$ cat src/rtl/alu_exec_unit.sv
// Two-stage pipelined integer ALU execution unit with valid/ready handshakes.
// S1 registers the issued operands; S2 registers the computed result.
package parameter_pkg;
    typedef enum logic [3:0] {
        OP_ADD  = 4'd0,
        OP_SUB  = 4'd1,
        OP_XOR  = 4'd2,
        OP_OR   = 4'd3,
        OP_AND  = 4'd4,
        OP_SLL  = 4'd5,
        OP_SRL  = 4'd6,
        OP_SRA  = 4'd7,
        OP_SLT  = 4'd8,
        OP_SLTU = 4'd9
    } alu_op_e;
endpackage

module alu_exec_unit #(
    parameter int XLEN   = 32,
    parameter int ROB_W  = 5,
    parameter int PREG_W = 6
) (
    input  logic              clk,
    input  logic              rst_n,
    input  logic              flush,
    input  logic              in_valid,
    output logic              in_ready,
    input  logic [3:0]        alu_control,
    input  logic [XLEN-1:0]   src1,
    input  logic [XLEN-1:0]   src2,
    input  logic [ROB_W-1:0]  rob_tag,
    input  logic [PREG_W-1:0] pdest,
    output logic              out_valid,
    input  logic              out_ready,
    output logic [XLEN-1:0]   result,
    output logic [ROB_W-1:0]  out_rob_tag,
    output logic [PREG_W-1:0] out_pdest
);
    import parameter_pkg::*;

    localparam int SH_W = $clog2(XLEN);

    logic              s1_valid;
    logic [3:0]        s1_op;
    logic [XLEN-1:0]   s1_a;
    logic [XLEN-1:0]   s1_b;
    logic [ROB_W-1:0]  s1_tag;
    logic [PREG_W-1:0] s1_pdest;
    logic              s2_valid;

    logic              s2_adv;
    logic              s1_adv;
    logic [SH_W-1:0]   shamt;
    logic [XLEN-1:0]   alu_res;

    assign s2_adv    = !s2_valid || out_ready;
    assign s1_adv    = !s1_valid || s2_adv;
    assign in_ready  = s1_adv && !flush;
    assign out_valid = s2_valid;
    assign shamt     = s1_b[SH_W-1:0];

    // Unused codes 10-15 fall through to ADD.
    always_comb begin
        alu_res = s1_a + s1_b;
        case (s1_op)
            OP_SUB:  alu_res = s1_a - s1_b;
            OP_XOR:  alu_res = s1_a ^ s1_b;
            OP_OR:   alu_res = s1_a | s1_b;
            OP_AND:  alu_res = s1_a & s1_b;
            OP_SLL:  alu_res = s1_a << shamt;
            OP_SRL:  alu_res = s1_a >> shamt;
            OP_SRA:  alu_res = $unsigned($signed(s1_a) >>> shamt);
            OP_SLT:  alu_res = {{(XLEN-1){1'b0}},
                                $signed(s1_a) < $signed(s1_b)};
            OP_SLTU: alu_res = {{(XLEN-1){1'b0}}, s1_a < s1_b};
            default: alu_res = s1_a + s1_b;
        endcase
    end

    always_ff @(posedge clk or negedge rst_n) begin
        if (!rst_n) begin
            s1_valid    <= 1'b0;
            s1_op       <= '0;
            s1_a        <= '0;
            s1_b        <= '0;
            s1_tag      <= '0;
            s1_pdest    <= '0;
            s2_valid    <= 1'b0;
            result      <= '0;
            out_rob_tag <= '0;
            out_pdest   <= '0;
        end else if (flush) begin
            s1_valid <= 1'b0;
            s2_valid <= 1'b0;
        end else begin
            if (s2_adv) begin
                s2_valid <= s1_valid;
                if (s1_valid) begin
                    result      <= alu_res;
                    out_rob_tag <= s1_tag;
                    out_pdest   <= s1_pdest;
                end
            end
            if (s1_adv) begin
                s1_valid <= in_valid;
                if (in_valid) begin
                    s1_op    <= alu_control;
                    s1_a     <= src1;
                    s1_b     <= src2;
                    s1_tag   <= rob_tag;
                    s1_pdest <= pdest;
                end
            end
        end
    end
endmodule

$ cat config.mk
export PLATFORM = asap7
export DESIGN_NAME = alu_exec_unit
export DESIGN_NICKNAME = d
export VERILOG_FILES = /design/src/rtl/alu_exec_unit.sv
export SDC_FILE = /design/constraint.sdc
export NUM_CORES = 1
export LEC_CHECK = 0
export BUFFER_PORTS_ARGS = -buffer_cell BUFx2_ASAP7_75t_R
export CELL_PAD_IN_SITES_DETAIL_PLACEMENT = 0
export CELL_PAD_IN_SITES_GLOBAL_PLACEMENT = 2
export CORE_ASPECT_RATIO = 0.9
export CORE_MARGIN = 1
export CORE_UTILIZATION = 43
export CORNER = BC
export DETAILED_ROUTE_END_ITERATION = 12
export GPL_TIMING_DRIVEN = 0
export PLACE_DENSITY_LB_ADDON = 0.1
export SYNTH_ARGS = -nofsm -noshare
export SYNTH_HDL_FRONTEND = slang
export SYNTH_SLANG_ARGS = --single-unit
$ cat constraint.sdc
# times in ps, capacitances in fF
create_clock -name clk -period 530 [get_ports clk]
set_input_delay 26.5 -clock clk [delete_from_list [all_inputs] [get_ports clk]]
set_output_delay 26.5 -clock clk [all_outputs]
set_load 1 [all_outputs]
; ---- Word-level counts from Yosys, hierarchy flattened
; Index checks and enable logic that the tools add are counted.
; Widths: inputs -> output; s select.
[word_totals]
reg_bits = 124
latch_bits = 0
ramBits = 0
romBits = 0
input_bits = 84
output_inout_bits = 45
word_cells = 45
mem_count = 0
[op_classes]
add_sub_neg = 2
mul = 0
div_mod_pow = 0
order_cmp = 2
n_eq_ne = 9
shifts = 3
mux = 5
bitwise = 4
n_reduce_logical = 10
[op_table]
columns = cell, n
row1 = $pmux 32 s9, 1
row2 = $lt 32x32->1, 2
row3 = $add 32x32->32, 1
row4 = $and 32x32->32, 1
row5 = $or 32x32->32, 1
row6 = $shl 32x5->32, 1
row7 = $shr 32x5->32, 1
row8 = $sshr 32x5->32, 1
row9 = $sub 32x32->32, 1
row10 = $xor 32x32->32, 1
row11 = $eq 4x3->1 const B, 4
row12 = $eq 4x2->1 const B, 2
row13 = $eq 4x4->1 const B, 2
row14 = $reduce_and 3->1, 2
row15 = $eq 4x1->1 const B, 1
row16 = $mux 1, 4
row17 = $reduce_bool 2->1, 2
row18 = $logic_not 1->1, 3
row19 = $logic_or 1x1->1, 2
row20 = $logic_and 1x1->1, 1
row21 = $not 1->1, 1

; ---- Longest topological paths before layout
; Gate-level depths: netlist of the first run.
[logic_depth]
word_depth = 5
ltp_mapped = 17
ltp_nobuf = 15

; ---- Worst setup path before layout of the first run
; OpenSTA, ideal clock, no wires.
[synth_path]
path_kind = reg-to-reg
from = register s1_b[0]
to = register result[20]
setup_ps = 15.3
arrival_ps = 364.9
required_ps = 514.7
setup_slack_ps = 149.7
path_stages_with_launch = 16
n_path_buf = 4
synth_period_minus_slack_ps = 380.3
path_cell_list = DFFASRHQNx1 BUFx3 BUFx2 BUFx2 BUFx2 NOR2x1 FAx1 MAJx2 OR5x1 AO31x2 AND4x1 AO221x2 OR4x1 OA211x2 AND3x2 AOI211x1
[synth_via]
elab_chain_cells = 2
word_cells_on_any_way = 6
cone_classes = 2 x add/sub / 3 x shift / 1 x mux
[synth_rtl]
columns = item, line_no
row1 = from (decl), 46  ; logic [XLEN-1:0] s1_b;
row2 = from (signal assigned), 109  ; s1_b <= src2;
row3 = $add 32x32->32 (tied with other cells), 76  ; default: alu_res = s1_a + s1_b;
row4 = $pmux 32 s9 *, 65  ; case (s1_op)
row5 = to (signal assigned), 99  ; result <= alu_res;
row6 = to (decl), 35  ; output logic [XLEN-1:0] result,
; Mark *: on every way between the ends. The rest lies on a longest branch, timed or not.
; A chain may end at the register's enable or synchronous reset.

; ---- Final worst setup path of the first run
[layout_path]
from = register s1_b[1]
to = register result[31]
; Same word-level chain as after synthesis.

==> summary.txt, run 1 <==
failing checks: hold timing
Longest Clk Path Bufs: 2
Hold Slack: -2.07 ps
Post-DP HPWL: 7.21 mm
Yosys reg bits: 124
R2R depth: 17
crit path max fanout: 10
Skew-Pair Late Insertion Delay: 77 ps
vias per cell: 8.96
fraction of final layout cells sized beyond drive strength 1: 49.9%
Post-CTS Setup Repair Bufs: 0
crit path launch: s1_b[1]
setup TNS: 0 ps
register area share after synthesis: 20.7%
Die W: 26.2 um
Synth Flop Type: DFFASRHQNx1
Wirelength per Cell: 3.53 um
Simple-Gate Fraction of Synth Area: 25.9%
Row Count: 80
Via Count: 23,600
CP Launch Type: flip-flop
Crit Path Class: flip-flop to flip-flop
adder-cell area share of the yosys netlist: 2.46%
asr flop ratio synth: 100%
root buffer cell: BUFx8
Worst setup EP type: flip-flop
reg2reg start: s1_b[1]
delay-heaviest family, CP: compound AO/OA/AOI/OAI gates
worst path arrival time: 503 ps
most common cell in the netlist: AO21x1
Cell Count, Final, Fillers Out: 2,635
Hold Vio Cnt, Final: 5
TritonCTS clock tree: built
RR Endpoint: result[31]
HP Class: input pin to flip-flop
Cells after Synth: 1,955
status: finished with violations
Worst Path Buf+Inv: 3
area leader, netlist: DFFASRHQNx1
Required @ worst endpoint: 573 ps
cells along the critical path: BUFx3, BUFx3, BUFx2, AO22x1, OA211x2, OAI21x1, AO21x1, AO21x1, AOI21x1, OAI21x1, AO21x1, FAx1, AOI221x1, AND3x1, OA211x2, AOI22x1, OA211x2
Synth Warn #: 1
largest family of logic cells by synthesized area: compound AO/OA/AOI/OAI gates
Synth area leaders: DFFASRHQNx1, AO21x1, OA211x2, OA21x2, BUFx2
pwr/cell area: 9860 nW/um^2
critical path endpoint: result[31]
Final min period: 460 ps
GRT Total Usage: 17.4%
Netlist cell types: 48
largest net degree at the start of global routing: 50
port bufs: 128
first-pass GRT wire length: 12.9 mm
post-synthesis xor/xnor area fraction: 4.12%
Iteration-0 DRC Markers: 553
ANT cells: 0
Yosys top cell area share: 20.7%
Commonest cells post-synth: AO21x1, BUFx2, OA211x2
core box area: 523 um^2
compound-cell area share of the yosys netlist: 38.2%
synthesis-to-layout area growth: 19.6%
number of buffers created by CTS: 17
reg2reg setup slack: 70 ps
Final #Nets: 2,550
vias in the first global route: 19,900
final wirelength: 9.31 mm
die area: 625 um^2
drt pass-1 iters: 4
final core occ: 52.0%
Final Max Tran Viols: 0
RSZ-0062 raised after global routing: no
VDD IR-drop max: 3500 uV
initial core utilization: 43.5%
clock sink count: 124
Clock transition at path regs: 11 ps
Worst path depth: 17
CP max-delay cell: DFFASRHQNx1
global route overflow: 0
hold depth: 5
Worst Tran Pin Value: 127 ps
# DRC: 0
die height: 23.8 um
Lkg Pwr: 164 nW
part of the cycle the worst path needs: 86.8%
Overall Power: 0.00268 W
fill cell count: 3,051
Cell Area, Synth: 227 um^2
placed cell count: 2,368
syn_area_per_cell: 0.116 um^2
clk_skew: 21.5 ps
slew margin rel.: 60.3%
io pins: 129
fmax: 2.17 GHz
GPL Wtd Cong: 0.723
max_cap viols: 0
Final setup viols: 0
H-tree levels: 4
CP max stage delay: 38 ps
Routed Antenna Nets: 0
==> per-layer routing <==
layer  wire [um]  track usage (%)
M7             0                0
M6             7                0
M5           367             4.67
M4          1410             8.00
M3          4220             33.5
M2          3310             39.4
==> cells by family after synthesis <==
| group | Yosys count |
|---|---|
| flops | 124 |
| fa+ha+maj | 41 |
| other cells | 1 |
| buf+inv | 311 |
| compound gates | 764 |
| xor+xnor | 58 |
| simple gates | 656 |
==> worst reg2reg max path, stage by stage (launching register included) <==
cell,delay (ps)
DFFASRHQNx1,38
BUFx3,21
BUFx3,27
BUFx2,29
AO22x1,32
OA211x2,27
OAI21x1,19
AO21x1,26
AO21x1,26
AOI21x1,16
OAI21x1,11
AO21x1,20
FAx1,36
AOI221x1,21
AND3x1,18
OA211x2,33
AOI22x1,13
OA211x2,22
==> worst min path at each step <==
stage | from | end
floorplan | rst_n | out_pdest[0]
global placement | flush | s1_valid
detailed placement | flush | s1_valid
CTS | src1[25] | s1_a[25]
global route | src2[22] | s1_b[22]
finish | src2[22] | s1_b[22]
==> flip-flops by register name (all words and copies together) (netlist names) <==
signal	count
out_pdest	6
out_rob_tag	5
out_valid	1
result	32
s1_a	32
s1_b	32
s1_op	4
s1_pdest	6
s1_tag	5
s1_valid	1
==> report_power, final <==
part	total (W)	switching [W]	internal, W
clock network	0.000570	0.000192	0.000378
registers	0.000461	0.0000552	0.000406
logic	0.00165	0.000892	0.000757
total	0.00268	0.00114	0.00154
==> through the flow <==
step	worst slack (ps)	instance area, um^2
finish	69.7	272
global route	64.2	272
CTS	76.2	272
detailed placement	91.2	247
global placement	91.0	247
floorplan	150	233
==> placed cells by master (no fill, tap or decap), types with 4 or more instances in the layout <==
cell type    synthesis  final
AND3x1              51     51
INVx2                4      4
OR2x2              102    102
XOR2x2              20     20
AOI21x1             31     31
OR3x1              104    104
NOR2x1             123    123
BUFx2              167    532
OA22x2              31     31
AOI211x1            12     12
AND5x1               4      4
AOI22x1             21     21
BUFx3               15     16
XNOR2x1              4      4
DFFASRHQNx1        124    124
OAI21x1             41     41
MAJx2               38     38
AO32x1              11     11
AOI221x1            14     14
OA21x2             131    131
TIEHIx1              1    124
OR4x1               23     23
OAI22x1              4      4
OR5x1                7      7
AO31x2               5      5
AO221x1             30     30
AND2x2             101    101
OA33x2               5      5
XNOR2x2             34     34
AO211x2              4      4
AND4x1              28     28
OA31x2               7      7
BUFx16f              0     18
AO22x1               7      7
INVx1              121    121
NAND2x1            105    105
AO21x1             242    242
OA211x2            162    162
BUFx12               0      5
==> layout make-up <==
class                      instances  area, um^2  area share (%)
timing repair buffer             366        27.2            10.0
inverter                         125        5.53            2.03
buffer                           186        14.0            5.16
clock inverter                     6       0.539           0.198
tie                              124        5.42            1.99
tap                              160        4.67            1.72
clock buffer                      25        6.79            2.50
sequential                       124        47.0            17.3
multi-input combinational       1519         161            59.1
==> timing repair <==
action / 4_1_cts / 5_1_grt
hold buffers: 234 / 2
hold endpoints to repair: 113 / 2
gates resized for setup: 0 / 0
Note: power is estimated with default switching activity, not from simulation.
==> inputs of run 2 (changes only) <==
--- a/config.mk
+++ b/config.mk
@@ -10,7 +10,7 @@
 export CELL_PAD_IN_SITES_GLOBAL_PLACEMENT = 2
 export CORE_ASPECT_RATIO = 0.9
 export CORE_MARGIN = 1
-export CORE_UTILIZATION = 43
+export CORE_UTILIZATION = 30
 export CORNER = BC
 export DETAILED_ROUTE_END_ITERATION = 12
 export GPL_TIMING_DRIVEN = 0
==> summary.txt, run 2 (synthesized netlist as in run 1, its figures left out) <==
Row Count: 96 (+20%)
most common cell after layout, fill and taps aside: BUFx2
clk_skew: 27.9 ps (+6.34 ps)
clock sink count: 124 (unchanged)
die height: 28.1 um (+18%)
synthesis-to-layout area growth: 22.5%
first-pass GRT wire length: 14.0 mm (+8.3%)
pwr/cell area: 9700 nW/um^2 (-1.6%)
CP max-delay cell: DFFASRHQNx1
Crit Path Class: flip-flop to flip-flop
Wirelength per Cell: 3.74 um (+5.9%)
Iteration-0 DRC Markers: 588 (+6.3%)
Skew-Pair Late Insertion Delay: 82 ps (+6 ps)
vias in the first global route: 19,700 (-1.1%)
TritonCTS clock tree: built
final wirelength: 10.4 mm (+11%)
initial core utilization: 30.3% (-13 points)
crit path launch: s1_b[1]
crit path max fanout: 10 (unchanged)
CP max stage delay: 40 ps (about the same)
placed instance area: 250 um^2 (+0.95%)
max_cap viols: 0 (unchanged)
ANT cells: 0 (unchanged)
Routed Antenna Nets: 0 (unchanged)
io pins: 129 (unchanged)
HP Class: input pin to flip-flop
global route overflow: 0 (unchanged)
reg2reg start: s1_b[1]
VDD IR-drop max: 2850 uV (-19%)
Final min period: 495 ps (+34.8 ps)
final core occ: 37.1% (-15 points)
fmax: 2.02 GHz (-7.0%)
CP Launch Type: flip-flop
largest registers: result x32, s1_a x32, s1_b x32
status: finished, final reports clean
Lkg Pwr: 166 nW (+1.3%)
Longest Clk Path Bufs: 2 (unchanged)
Die W: 31.0 um (+18%)
Final Max Tran Viols: 0 (unchanged)
Post-DP HPWL: 8.11 mm (+12%)
part of the cycle the worst path needs: 93.4% (+6.6 points)
Worst setup EP type: flip-flop
Worst Path Buf+Inv: 3 (unchanged)
root buffer cell: BUFx8
# DRC: 0 (unchanged)
most frequent cells in the layout: BUFx2, AO21x1, OA211x2
Worst Tran Pin Value: 137 ps (+9.50 ps)
Post-CTS Setup Repair Bufs: 0 (unchanged)
number of buffers created by CTS: 17 (unchanged)
H-tree levels: 4 (unchanged)
Clock transition at path regs: 12 ps (about the same)
drt pass-1 iters: 4 (unchanged)
Final setup viols: 0 (unchanged)
RSZ-0062 raised after global routing: no
GRT Total Usage: 13.8% (-3.6 points)
Via Count: 23,600 (+0.051%)
Hold Vio Cnt, Final: 0 (-5)
min-delay src: src1[14]
port bufs: 128 (unchanged)
slew margin rel.: 57.3% (-3.0 points)
core box area: 750 um^2 (+44%)
cells along the critical path: BUFx3, BUFx3, BUFx2, AO22x1, OA211x2, OAI21x1, AO21x1, AO21x1, AOI21x1, OAI21x1, AO21x1, FAx1, AOI221x1, AND3x1, OA211x2, AOI22x1, OA211x2
setup TNS: 0 ps (unchanged)
die area: 872 um^2 (+40%)
GPL Wtd Cong: 0.689 (-4.7%)
Required @ worst endpoint: 572 ps (about the same)
worst path arrival time: 537 ps (+34 ps)
Hold Slack: 0.477 ps (+2.55 ps)
largest net degree at the start of global routing: 54 (+8.0%)
fraction of final layout cells sized beyond drive strength 1: 51.0% (+1.1 points)
Final #Nets: 2,607 (+2.2%)
design area: 279 um^2 (+2.5%)
Resize count post-CTS: 0 (unchanged)
delay-heaviest family, CP: compound AO/OA/AOI/OAI gates
vias per cell: 8.52 (-5.0%)
-- run 2: layout make-up --
class,count,area (um^2)
Tap cell,241,7.03
Multi-Input combinational cell,1519,161
Clock buffer,22,6.15
Fill cell,4087,472
Sequential cell,124,47.0
Buffer,186,14.0
Timing Repair Buffer,423,31.3
Inverter,125,5.53
Clock inverter,10,1.36
Tie cell,124,5.42
-- run 2: worst paths after layout --
path	to	slack [ps]	cells after the start
worst max-delay path	result[31]	35	17
worst min-delay path	s1_a[14]	0.5	5
worst max register to register	result[31]	35	17
worst min register to register	result[15]	39	1
max in group asynchronous	result[14]	453	6
min in group asynchronous	s1_a[0]	9	6
-- run 2: repair_timing --
item,in CTS,in global routing
hold buffers,248,45
hold endpoints to repair,105,62
endpoints found under the setup margin,0,0
-- run 2: where the power goes --
part           total (W)  internal (W)  switching, W
clock           0.000558      0.000355      0.000204
sequential      0.000462      0.000406     0.0000557
combinational    0.00168      0.000768      0.000914
total            0.00270       0.00153       0.00117
-- run 2: worst reg2reg max path: cells and delay by family, from the launching register on --
family / cells / stage delay (ps)
AOI/OAI and AO/OA: 12 / 276
DFF: 1 / 40
adders and majority gates: 1 / 40
and+or+nand+nor: 1 / 19
buffers and inverters: 3 / 81
-- run 2: metrics by stage --
step	cells	total power, W	worst slack, ps
floorplan	2078	0.00172	150
global placement	2447	0.00206	79.6
detailed placement	2449	0.00205	76.3
CTS	2729	0.00267	65.6
global route	2774	0.00277	32.3
finish	2774	0.00270	34.9
-- run 2: metal layers --
metal  part of all wire (%)  wire [um]  track usage (%)  vias up
M2                       41       4250             33.6    13500
M1                        -          -                -     8051
M5                      3.1        319             2.87        2
M4                       11       1090             4.82      242
M6                   0.0096          1                0        0
M3                       45       4710             26.4     1798
M7                        0          0                0        -
==> inputs of run 3 (changes only) <==
==> constraint.sdc (replaced) <==
# times in ps, capacitances in fF
create_clock -name clk -period 530 [get_ports clk]
set_input_delay 79.5 -clock clk [delete_from_list [all_inputs] [get_ports clk]]
set_output_delay 79.5 -clock clk [all_outputs]
set_load 1 [all_outputs]
==> summary.txt, run 3 (synthesized netlist as in run 1, its figures left out) <==
first-pass GRT wire length: 13.7 mm (-2.0%)
Final #Nets: 2,314 (-11%)
drt pass-1 iters: 4 (unchanged)
Post-DP HPWL: 8.11 mm (unchanged)
Die W: 31.0 um (unchanged)
initial core utilization: 30.3% (unchanged)
Lkg Pwr: 154 nW (-7.6%)
worst path arrival time: 538 ps (about the same)
Hold EP: s1_valid
min-delay src: flush
Setup WS post-layout: 34.3 ps (-0.609 ps)
RSZ-0062 raised after global routing: no
VDD IR-drop max: 2830 uV (-0.55%)
Cell Count, Final, Fillers Out: 2,481 (-11%)
Skew-Pair Late Insertion Delay: 83 ps (about the same)
Post-CTS Setup Repair Bufs: 0 (unchanged)
setup TNS: 0 ps (unchanged)
global route overflow: 0 (unchanged)
# DRC: 0 (unchanged)
Longest Clk Path Bufs: 2 (unchanged)
crit path max fanout: 10 (unchanged)
Hold Vio Cnt, Final: 0 (unchanged)
Wirelength per Cell: 4.13 um (+10%)
R2R depth: 17 (unchanged)
GRT Total Usage: 13.6% (-0.19 points)
RR Endpoint: result[31]
die height: 28.1 um (unchanged)
status: finished, final reports clean
TritonCTS clock tree: built
H-tree levels: 4 (unchanged)
reg2reg setup slack: 34 ps (about the same)
Worst Tran Pin Value: 140 ps (+3.79 ps)
Via Count: 22,500 (-4.6%)
combinational power share: 61.3% (-0.9 points)
cells along the critical path: BUFx3, BUFx3, BUFx2, AO22x1, OA211x2, OAI21x1, AO21x1, AO21x1, AOI21x1, OAI21x1, AO21x1, FAx1, AOI221x1, AND3x1, OA211x2, AOI22x1, OA211x2
most frequent cells in the layout: BUFx2, AO21x1, OA211x2
number of buffers created by CTS: 17 (unchanged)
CP max-delay cell: FAx1
final core occ: 34.3% (-2.8 points)
Final Max Tran Viols: 0 (unchanged)
Resize count post-CTS: 0 (unchanged)
slew margin rel.: 56.1% (-1.2 points)
Psw: 0.00116 W (-1.5%)
vias per cell: 9.08 (+6.6%)
CTS Hold Bufs: 0 (-100%)
Clock transition at path regs: 11 ps (about the same)
pwr/cell area: 10,200 nW/um^2 (+5.6%)
Row Count: 96 (unchanged)
Worst setup EP type: flip-flop
most common cell after layout, fill and taps aside: BUFx2
Required @ worst endpoint: 572 ps (about the same)
clock sink count: 124 (unchanged)
fmax: 2.02 GHz (-0.12%)
Routed Antenna Nets: 0 (unchanged)
root buffer cell: BUFx8
io pins: 129 (unchanged)
placed cell count: 2,449 (unchanged)
port bufs: 128 (unchanged)
part of the cycle the worst path needs: 93.5% (+0.11 points)
GPL Wtd Cong: 0.689 (unchanged)
clk_skew: 28.5 ps (+0.662 ps)
core box area: 750 um^2 (unchanged)
Final min period: 496 ps (+0.609 ps)
ANT cells: 0 (unchanged)
CP max stage delay: 40 ps (about the same)
max_cap viols: 0 (unchanged)
Iteration-0 DRC Markers: 633 (+7.7%)
largest registers: result x32, s1_a x32, s1_b x32
reg2reg start: s1_b[1]
Final setup viols: 0 (unchanged)
synthesis-to-layout area growth: 13.2%
CP Launch Type: flip-flop
Crit Path Class: flip-flop to flip-flop
Clk pwr share: 21.2% (+0.5 points)
HP Class: input pin to flip-flop
Sw Ratio: 43.9% (+0.46 points)
design internal power: 0.00148 W (-3.3%)
die area: 872 um^2 (unchanged)
hold depth: 2 (-3)
final wirelength: 10.3 mm (-1.2%)
Seq pwr share: 17.5% (+0.4 points)
vias in the first global route: 18,500 (-6.1%)
fraction of final layout cells sized beyond drive strength 1: 44.6% (-6.4 points)
largest net degree at the start of global routing: 54 (unchanged)
dpl ws: 76.3 ps (unchanged)
## run 3: changes by cell type in the layout (fill, tap and decap cells not counted), sizes merged
cell,change
BUF,-293
## run 3: cell type report
type	instances	area, um^2
Buffer	186	14.0
Clock buffer	22	6.15
Clock inverter	10	1.36
Fill cell	3951	493
Inverter	125	5.53
Multi-Input combinational cell	1519	161
Sequential cell	124	47.0
Tap cell	241	7.03
Tie cell	124	5.42
Timing Repair Buffer	130	9.99
## run 3: worst max path at each step
stage	from	end	slack, ps	depth (start not counted)
after floorplan	s1_b[0]	result[20]	150	15
after global placement	s1_b[1]	result[31]	80	17
after detailed placement	s1_b[1]	result[31]	76	17
after CTS	s1_b[1]	result[31]	66	17
after global routing	s1_b[1]	result[31]	32	17
final	s1_b[1]	result[31]	34	17
## run 3: power by group through the flow
stage	clock network [W]	registers [W]	logic (W)
floorplan	0	0.000456	0.00126
global placement	0	0.000471	0.00159
detailed placement	0	0.000468	0.00158
CTS	0.000559	0.000463	0.00159
global route	0.000578	0.000467	0.00165
finish	0.000559	0.000461	0.00161
## run 3: layer usage
metal	global-route usage, %	vias up	wire length (um)
M1	-	7465	-
M2	33.2	13000	4200
M3	25.7	1773	4610
M4	4.94	253	1110
M5	2.93	6	327
M6	0	0	3
M7	0	-	0
## run 3: worst max-delay path, delay by kind of cell (launching register included)
family	cells	cell delay (ps)
adder cells (fa/ha/maj)	1	40
AO/OA/AOI/OAI	12	262
AND/OR/NAND/NOR	1	20
flip-flops	1	39
buffers and inverters	3	75
## run 3: through the flow
stage | area [um^2] | hold slack, ps | total power [W]
floorplan | 233 | 37.2 | 0.00172
global placement | 249 | 38.9 | 0.00206
detailed placement | 250 | 38.9 | 0.00205
CTS | 257 | 16.9 | 0.00261
global route | 257 | 2.19 | 0.00270
finish | 257 | 4.66 | 0.00263
